$ cat config.mk
export PLATFORM = asap7
export DESIGN_NAME = bus_mem_target
export DESIGN_NICKNAME = d
export VERILOG_FILES = /design/src/rtl/bus_pkg.sv /design/src/rtl/bus_mem_array.sv /design/src/rtl/bus_mem_target.sv
export SDC_FILE = /design/constraint.sdc
export NUM_CORES = 2
export LEC_CHECK = 0
export BUFFER_PORTS_ARGS = -buffer_cell BUFx2_ASAP7_75t_R
export CAP_MARGIN = 0
export CORE_MARGIN = 1
export CORE_UTILIZATION = 57
export CORNER = WC
export CTS_CLUSTER_SIZE = 24
export DETAILED_ROUTE_END_ITERATION = 12
export PLACE_DENSITY = 0.86
export SLEW_MARGIN = 30
export SYNTH_ARGS = -nofsm -noshare
export SYNTH_HDL_FRONTEND = slang
export SYNTH_SLANG_ARGS = --single-unit
$ cat constraint.sdc
# times in ps, capacitances in fF
create_clock -name clk -period 1729 [get_ports clk]
set_input_delay 518.7 -clock clk [delete_from_list [all_inputs] [get_ports clk]]
set_output_delay 518.7 -clock clk [all_outputs]
set_load 2 [all_outputs]
$ cat src/rtl/bus_pkg.sv
// Shared types and helpers for the bus_mem_target memory-backed bus target.
package bus_pkg;

  typedef enum logic [1:0] {
    MODE_RD  = 2'b00,
    MODE_WR  = 2'b01,
    MODE_BRD = 2'b10,
    MODE_BWR = 2'b11
  } mode_t;

  typedef enum logic [1:0] {
    IDLE  = 2'b00,
    GRANT = 2'b01,
    WAIT  = 2'b10,
    XFER  = 2'b11
  } state_t;

  localparam int BURST_LEN_DEF = 4;

  function automatic logic is_write(input mode_t m);
    return (m == MODE_WR) || (m == MODE_BWR);
  endfunction

  function automatic logic is_burst(input mode_t m);
    return (m == MODE_BRD) || (m == MODE_BWR);
  endfunction

endpackage

$ cat src/rtl/bus_mem_array.sv
// Single-port memory: synchronous write, registered read; contents are never reset.
module bus_mem_array #(
  parameter int ADDR_W = 8,
  parameter int DATA_W = 8
) (
  input  logic              clk_i,
  input  logic              rst_i,
  input  logic              we_i,
  input  logic              re_i,
  input  logic [ADDR_W-1:0] addr_i,
  input  logic [DATA_W-1:0] wdata_i,
  output logic [DATA_W-1:0] rdata_o
);

  logic [DATA_W-1:0] mem_q [2**ADDR_W];
  logic [DATA_W-1:0] rdata_q;

  always_ff @(posedge clk_i) begin
    if (we_i) begin
      mem_q[addr_i] <= wdata_i;
    end
  end

  // Read register holds the last read value until the next read beat.
  always_ff @(posedge clk_i) begin
    if (rst_i) begin
      rdata_q <= '0;
    end else if (re_i) begin
      rdata_q <= mem_q[addr_i];
    end
  end

  assign rdata_o = rdata_q;

endmodule

$ cat src/rtl/bus_mem_target.sv
// Bus target answering req/start with gnt/rdy, backed by a 2**ADDR_W x DATA_W memory.
// Optional per-beat access counters are enabled with `define BUS_ACCESS_COUNT_EN.
module bus_mem_target
  import bus_pkg::*;
#(
  parameter int WAIT_CYCLES = 2,
  parameter int BURST_LEN   = BURST_LEN_DEF,
  parameter int ADDR_W      = 8,
  parameter int DATA_W      = 8
) (
  input  logic              clk,
  input  logic              rst,
  input  logic              req,
  input  logic              start,
  input  logic [1:0]        mode,
  input  logic [ADDR_W-1:0] addr,
  input  logic [DATA_W-1:0] wdata,
  output logic              gnt,
  output logic              rdy,
  output logic [DATA_W-1:0] rdata,
  output logic              busy
`ifdef BUS_ACCESS_COUNT_EN
  ,
  output logic [15:0]       rd_count,
  output logic [15:0]       wr_count
`endif
);

  localparam int                BEAT_W      = $clog2(BURST_LEN + 1);
  localparam logic [3:0]        WAIT_LOAD   = 4'(WAIT_CYCLES);
  localparam logic [BEAT_W-1:0] BEATS_BURST = BEAT_W'(BURST_LEN);
  localparam logic [BEAT_W-1:0] BEATS_ONE   = BEAT_W'(1);
  localparam state_t            BEAT_ENTRY  = (WAIT_CYCLES == 0) ? XFER : WAIT;

  state_t            state_q, state_d;
  mode_t             mode_q, mode_d;
  logic [ADDR_W-1:0] addr_q, addr_d, wr_addr_q;
  logic [BEAT_W-1:0] beat_q, beat_d;
  logic [3:0]        wait_q, wait_d;
  logic              gnt_q, gnt_d, busy_q, busy_d, rdy_q, rdy_d;
  logic              wr_pend_q, wr_pend_d;
  logic              mem_we, mem_re;
  logic [ADDR_W-1:0] mem_addr;

  // State and registered-output update.
  always_ff @(posedge clk) begin
    if (rst) begin
      state_q   <= IDLE;
      mode_q    <= MODE_RD;
      addr_q    <= '0;
      wr_addr_q <= '0;
      beat_q    <= '0;
      wait_q    <= 4'd0;
      gnt_q     <= 1'b0;
      busy_q    <= 1'b0;
      rdy_q     <= 1'b0;
      wr_pend_q <= 1'b0;
    end else begin
      state_q   <= state_d;
      mode_q    <= mode_d;
      addr_q    <= addr_d;
      wr_addr_q <= addr_q;
      beat_q    <= beat_d;
      wait_q    <= wait_d;
      gnt_q     <= gnt_d;
      busy_q    <= busy_d;
      rdy_q     <= rdy_d;
      wr_pend_q <= wr_pend_d;
    end
  end

  // Next-state and transfer bookkeeping.
  always_comb begin
    state_d = state_q;
    mode_d  = mode_q;
    addr_d  = addr_q;
    beat_d  = beat_q;
    wait_d  = wait_q;
    case (state_q)
      IDLE: begin
        if (req) state_d = GRANT;
        else     state_d = IDLE;
      end
      GRANT: begin
        if (start) begin
          mode_d  = mode_t'(mode);
          addr_d  = addr;
          beat_d  = is_burst(mode_t'(mode)) ? BEATS_BURST : BEATS_ONE;
          wait_d  = WAIT_LOAD;
          state_d = BEAT_ENTRY;
        end else if (!req) begin
          state_d = IDLE;
        end else begin
          state_d = GRANT;
        end
      end
      WAIT: begin
        wait_d = wait_q - 4'd1;
        if (wait_q <= 4'd1) state_d = XFER;
        else                state_d = WAIT;
      end
      XFER: begin
        addr_d = addr_q + ADDR_W'(1);
        beat_d = beat_q - BEATS_ONE;
        if (beat_q > BEATS_ONE) begin
          wait_d  = WAIT_LOAD;
          state_d = BEAT_ENTRY;
        end else begin
          state_d = IDLE;
        end
      end
      default: state_d = IDLE;
    endcase
  end

  // The beat completes at the end of its XFER cycle; write data is taken in the following rdy cycle.
  always_comb begin
    gnt_d     = (state_d != IDLE);
    busy_d    = (state_d == WAIT) || (state_d == XFER);
    rdy_d     = (state_q == XFER);
    wr_pend_d = (state_q == XFER) && is_write(mode_q);
    mem_re    = (state_q == XFER) && !is_write(mode_q);
    mem_we    = wr_pend_q && !rst;
    mem_addr  = wr_pend_q ? wr_addr_q : addr_q;
  end

  bus_mem_array #(
    .ADDR_W (ADDR_W),
    .DATA_W (DATA_W)
  ) u_mem (
    .clk_i   (clk),
    .rst_i   (rst),
    .we_i    (mem_we),
    .re_i    (mem_re),
    .addr_i  (mem_addr),
    .wdata_i (wdata),
    .rdata_o (rdata)
  );

  assign gnt  = gnt_q;
  assign busy = busy_q;
  assign rdy  = rdy_q;

`ifdef BUS_ACCESS_COUNT_EN
  logic [15:0] rd_cnt_q, wr_cnt_q;

  // Saturating per-beat access counters.
  always_ff @(posedge clk) begin
    if (rst) begin
      rd_cnt_q <= 16'd0;
      wr_cnt_q <= 16'd0;
    end else begin
      if (mem_re && (rd_cnt_q != 16'hFFFF)) rd_cnt_q <= rd_cnt_q + 16'd1;
      if (wr_pend_d && (wr_cnt_q != 16'hFFFF)) wr_cnt_q <= wr_cnt_q + 16'd1;
    end
  end

  assign rd_count = rd_cnt_q;
  assign wr_count = wr_cnt_q;
`endif

endmodule

Word-level counts from Yosys, hierarchy flattened:

Memory sizes are Yosys's and may differ from the RTL's. A register that Yosys moved wholly into a read port is not among the register bits.
Index checks and enable logic that the tools add are counted.

* register bits after elaboration: 31
* RAM bits: 2048
* input port bits: 22
* output and inout port bits: 11
* logic and storage cells: 58
* memories: 1

Memories
* u_mem.mem_q: depth 256, width 8, rd ports 1, clocked after Yosys merged registers in 1, write ports 1, line bus_mem_array.sv:15 `logic [DATA_W-1:0] mem_q [2**ADDR_W];`

* add/sub/neg operators: 3
* $lt $le $gt $ge: 2
* eq/ne operators: 11
* mux-type cells: 16
* reductions and logical operators: 15

Operators with widths (count)
* $mux 8: 2
* $pmux 8 s2: 1
* $eq 2x2->1 const B: 7
* $pmux 4 s3: 1
* $add 8x1->8 const B: 1
* $mux 4: 2
* $pmux 2 s4: 1
* $mux 3: 2
* $pmux 3 s2: 1
* $eq 2x1->1 const B: 2
* $le 4x1->1 const B: 1
* $mux 1: 4
* $mux 2: 2
* $reduce_and 2->1: 2
* $reduce_bool 2->1: 2
* $sub 4x1->4 const B: 1
* $gt 3x1->1 const B: 1
* $logic_and 1x1->1: 3
* $logic_or 1x1->1: 3
* $reduce_and 3->1: 1
* $reduce_bool 3->1: 1
* $sub 3x1->3 const B: 1
* $logic_not 1->1: 2
* $logic_not 2->1: 1
* other kinds (2): 2

Logic depth before layout (Yosys ltp):

* depth in word-level cells: 5
* gate-level depth with buffers: 14
* mapped depth without buffers: 9

Hierarchy:

From an unflattened synthesis, not the netlist that was laid out.

* cells, all modules: 11579
* area, all modules: 1421.871 µm²

Modules (own cells, without submodules)
* bus_mem_array: instances 1, cells an instance 11384, area each 1398.047 µm², sequential area each 599.530 µm²
* bus_mem_target: instances 1, cells an instance 195, area each 23.824 µm², sequential area each 8.456 µm²

Least setup slack after synthesis:

OpenSTA, ideal clock, no wires.

* kind: input -> register
* start point: input rst
* end point: memory u_mem.mem_q[126][6]
* setup time: 28.4 ps
* arrival time: 1023.6 ps
* data required time: 1700.6 ps
* setup slack: 677.0 ps
* stages on the path: 12
* path buffers: 4
* cells stage by stage: BUFx2 INVx1 AND3x1 NAND2x1 OR2x2 BUFx2 INVx1 BUFx2 NAND2x1 BUFx2 NAND2x1 OA21x2

* longest elaborated chain between the ends: 4

RTL lines
* start: declaration: line bus_mem_target.sv:12 `input logic rst,`
* $logic_not 1->1: line bus_mem_target.sv:123 `mem_we = wr_pend_q && !rst;`
* $logic_and 1x1->1: line bus_mem_target.sv:123
* $mux 1: line bus_mem_array.sv:19 `if (we_i) begin`
* $mux 1 (not written as such): line bus_mem_array.sv:20 `mem_q[addr_i] <= wdata_i;`
* end: declaration: line bus_mem_array.sv:15

No other way between the ends.

Worst setup path after layout:

* start point: register wr_addr_q[0]
* end point: register u_mem.rdata_q[6], in the netlist u_mem.rdata_o[6], read port of u_mem.mem_q

* longest elaborated chain between the ends: 1

RTL lines
* start: declaration: line bus_mem_target.sv:37 `logic [ADDR_W-1:0] addr_q, addr_d, wr_addr_q;`
* start signal: assignment: line bus_mem_target.sv:62 `wr_addr_q <= addr_q;`
* $mux 8: line bus_mem_target.sv:124 `mem_addr = wr_pend_q ? wr_addr_q : addr_q;`
* end: declaration: line bus_mem_array.sv:16 `logic [DATA_W-1:0] rdata_q;`

No other way between the ends.
A chain may end at the register's enable or synchronous reset.

==> reports/summary.md <==
The run finished with clean final reports. The clock-pin slew reported for the worst setup and hold paths after clock tree synthesis was 24 ps; the post-layout total power was 2.32 mW. Maximum clock skew at final layout: 22.6 ps. The kind of cell adding the most delay to the critical path is buffers and inverters. The CTS buffer count is 110, and the maximum vdd drop is 0.00110 V. For the count of hold buffers inserted by post-cts repair, the log shows 0.

The tightest hold path in the finished design has a slack of 94.3 ps. The number of nets in the synthesized netlist is 11200. Worst slew slack as a fraction of its limit: 0.282. The routed layout has 96700 vias.

The horizontal die dimension works out to 51.9 microns. The accumulated negative setup slack is 0 ps. The maximum root-to-sink buffer count was 3.

Counting cells, the worst reg-to-reg path comes to 13. The H-tree was split into 3 levels. The antenna diode count came out at 0. In this run the clock root is driven by a BUFx16f_ASAP7_75t_R.

The type of origin of the critical path is a flip-flop. The tools report the hold violation count in the final report as 0. The worst path in the final design needs a cycle of 1108 ps, including I/O delays and setup. At the later pin of the worst-skew pair, clock insertion delay measures 155 ps. The power per unit of standard cell area was 1580 nW/um^2; the post-cts gate resize count was 0. In this run the post-CTS setup repair buffer count came out at 0. The register area is 608 sq um, and the transition time at the pin with the least slew margin is 230 ps. The start-to-end type of the worst setup path was flip-flop to flip-flop.

Ratio of final minimum period to clock period: 0.641. The logs give 85900 for the via count of the first global-routing pass and 536 ps for the pre-CTS setup slack. After synthesis, the mean cell area works out to 0.127 sq um. The critical path goes through INVx4, BUFx5, OAI21x1, BUFx5, BUFx12f, BUFx5, AOI211x1, OA21x2, OR4x1, AO22x1, AO221x1, AO221x1, OA31x2. For the total core area, the log shows 2470 sq um. TritonCTS built the clock tree.

The utilization after layout was 0.596. Routability-driven placement finished with a final weighted congestion of 0.603. In the final layout, the multi-input gates occupy 700 sq um. After synthesis, the cell types taking the most area are DFFHQNx1_ASAP7_75t_R 43%, AO21x1_ASAP7_75t_R 12%, NOR2x1_ASAP7_75t_R 11%. The tool flagged a number of max-cap violations equal to 0. The tools report the fmax as 903 MHz. The tools report the cell area after placement as 1390 sq um. Entering global routing, the biggest net connects 106 pins. The worst endpoint required time came out at 1861 ps. Total of warnings raised by yosys: 1. Summed over all layers, the global routing overflow is 0. Detailed routing placed a total of 4.63 mm of wire on M4.

After synthesis the netlist holds a flip-flop and latch count of 2085. The net count of the finished layout is 10700. Once detailed placement completed, the half-perimeter wirelength came to 19.7 mm. On the worst path, the slowest cell contributes a delay of 115 ps. After detailed routing, the number of remaining DRC violations is 0. Global-route total usage across every layer: 0.136. The first global-routing pass estimated 47.1 mm of wire. Sequential fraction of the synthesis area: 0.429.

Together, buffers and inverters on the worst path number 5. The number of distinct standard cells referenced by the synthesized netlist is 36, and the worst setup slack after layout is 621 ps. After detailed routing, the number of vias per cell comes to 8.62.

The tools report the initial core utilization as 0.573. The area growth from synthesis to layout is 4.11%. The cell area after layout is 1480 sq um, and the die height is 51.9 microns.

Among all stages on the critical path, the largest delay is contributed by DFFHQNx1_ASAP7_75t_R. In this run, the number of DRC markers left after iteration 0 of detailed routing was 2672. The final routed wirelength across all metal layers was 31.7 mm. The antenna violation net count after detailed routing is 0. Die area: 2690 sq um. The detailed-routing wirelength on M2 was 10.4 mm; the synthesized cell area was 1420 sq um. DFFHQNx1_ASAP7_75t_R takes more of the synthesized area than any other cell.

The top cell type's share of synthesized area came out at 0.429. The number of placed instances, taps included, is 10900. The layout has 10500 filler cells. Setup repair after global routing left no endpoint under its margin.

Dividing the detail-routed wire length by the instance count gives 2.82 microns. The depth of the worst hold-timing path was 1; the standard-cell row count was 184. The critical path crosses 13 cells after its start point. The logs give 5 for the number of search-and-repair iterations in the first detailed-routing pass and 0 for the max-slew violation count. Setup violations remaining at the end of the flow were counted as 0. Pin placement for this block handled 33 I/O pins. The final cell count without fillers was 11200; the endpoint arrival time on the critical path was 1239 ps. The routed design uses 15.8 mm of M3 wire.

The share of cells above drive strength 1 was 0.253; the top fanout value on the critical path was 70. The count of buffers added on input and output ports is 32. The static power due to leakage is 20700 nW. For the gate count of the mapped netlist, the log shows 11200.

The worst setup path is captured at a flip-flop. The tightest min-delay check is of the flip-flop to flip-flop type. By instance count, the cell type seen most on the critical path is BUFx5_ASAP7_75t_R. Counting every sink on the clock net gives 2085.
routing by layer:
| metal | up-vias | part of all wire | global-route usage |
|---|---|---|---|
| M6 | 0 | 0.00028 | 0 |
| M4 | 514 | 0.15 | 0.0343 |
| M2 | 52700 | 0.33 | 0.316 |
| M7 | - | 0 | 0 |
| M3 | 7225 | 0.50 | 0.285 |
| M5 | 11 | 0.026 | 0.0244 |
| M1 | 36300 | - | - |
cells in the final DEF, fill, tap and decap left out, drive strengths merged, types with 15 or more instances in the layout:
cell / instances
DFFHQN: 2085
AO21: 1971
NOR2: 1827
NAND2: 924
OA211: 770
INV: 699
BUF: 655
OA21: 628
AND2: 538
AND3: 126
AOI211: 121
OR4: 110
OAI22: 77
OA33: 64
AO22: 37
AO221: 25
AND4: 21
OAI21: 15
worst register-to-register path, stage delays in order (launching register included):
cell and delay [ps]:
DFFHQNx1_ASAP7_75t_R 115, INVx4_ASAP7_75t_R 81, BUFx5_ASAP7_75t_R 120, OAI21x1_ASAP7_75t_R 103
BUFx5_ASAP7_75t_R 85, BUFx12f_ASAP7_75t_R 59, BUFx5_ASAP7_75t_R 108, AOI211x1_ASAP7_75t_R 90
OA21x2_ASAP7_75t_R 51, OR4x1_ASAP7_75t_R 58, AO22x1_ASAP7_75t_R 45, AO221x1_ASAP7_75t_R 68
AO221x1_ASAP7_75t_R 65, OA31x2_ASAP7_75t_R 42
worst paths after layout:
check	slack [ps]	startpoint	endpoint
setup / recovery	621	wr_addr_q[0]	u_mem.rdata_o[6]
setup reg to reg	621	wr_addr_q[0]	u_mem.rdata_o[6]
hold / removal	94	addr_q[7]	wr_addr_q[7]
hold reg to reg	94	addr_q[7]	wr_addr_q[7]
flip-flops by register name, indices dropped and copies added, names as in the netlist:
signal         flops
state_q            2
beat_q             3
u_mem.rdata_o      8
u_mem.mem_q     2048
addr_q             8
wr_addr_q          8
mode_q             1
rdy                1
wr_pend_q          1
wait_q             4
gnt                1
synth_stat cells:
cell type and n:
AND2x2_ASAP7_75t_R 538, AND3x1_ASAP7_75t_R 126, AND4x1_ASAP7_75t_R 21, AO211x2_ASAP7_75t_R 8
AO21x1_ASAP7_75t_R 1971, AO221x1_ASAP7_75t_R 25, AO222x2_ASAP7_75t_R 4, AO22x1_ASAP7_75t_R 37
AO32x1_ASAP7_75t_R 14, AOI211x1_ASAP7_75t_R 121, AOI21x1_ASAP7_75t_R 13, AOI22x1_ASAP7_75t_R 1
BUFx2_ASAP7_75t_R 1010, BUFx3_ASAP7_75t_R 52, BUFx4f_ASAP7_75t_R 6, BUFx5_ASAP7_75t_R 2
BUFx6f_ASAP7_75t_R 1, BUFx8_ASAP7_75t_R 1, DFFHQNx1_ASAP7_75t_R 2085, INVx1_ASAP7_75t_R 678
INVx4_ASAP7_75t_R 1, NAND2x1_ASAP7_75t_R 923, NAND2x2_ASAP7_75t_R 1, NOR2x1_ASAP7_75t_R 1827
OA211x2_ASAP7_75t_R 770, OA21x2_ASAP7_75t_R 628, OA22x2_ASAP7_75t_R 1, OA31x2_ASAP7_75t_R 8
OA33x2_ASAP7_75t_R 64, OAI21x1_ASAP7_75t_R 15, OAI22x1_ASAP7_75t_R 77, OR2x2_ASAP7_75t_R 5
OR3x1_ASAP7_75t_R 9, OR4x1_ASAP7_75t_R 110, XNOR2x2_ASAP7_75t_R 2, XOR2x2_ASAP7_75t_R 1
power by group:
part	internal [mW]	switching (mW)	total, mW
clock	0.597	0.397	0.995
sequential	1.13	0.00219	1.13
combinational	0.0763	0.105	0.194
area by class of cell:
class                   instances  area share
clock buffers                 175      0.0395
clock inverters                27     0.00303
inverters                     679      0.0202
multi-input cells            7320       0.475
flip-flops and latches       2085       0.412
well taps                     461     0.00911
repair buffers                480      0.0415
logic make-up after synthesis:
| group | Yosys count | share of synthesized area |
|---|---|---|
| AOI/OAI and AO/OA | 3757 | 0.272 |
| and+or+nand+nor | 3560 | 0.221 |
| DFF | 2085 | 0.429 |
| buffers and inverters | 1751 | 0.0770 |
| xor gates and xnor gates | 3 | 0.000340 |
(Power assumes the default switching activity.)
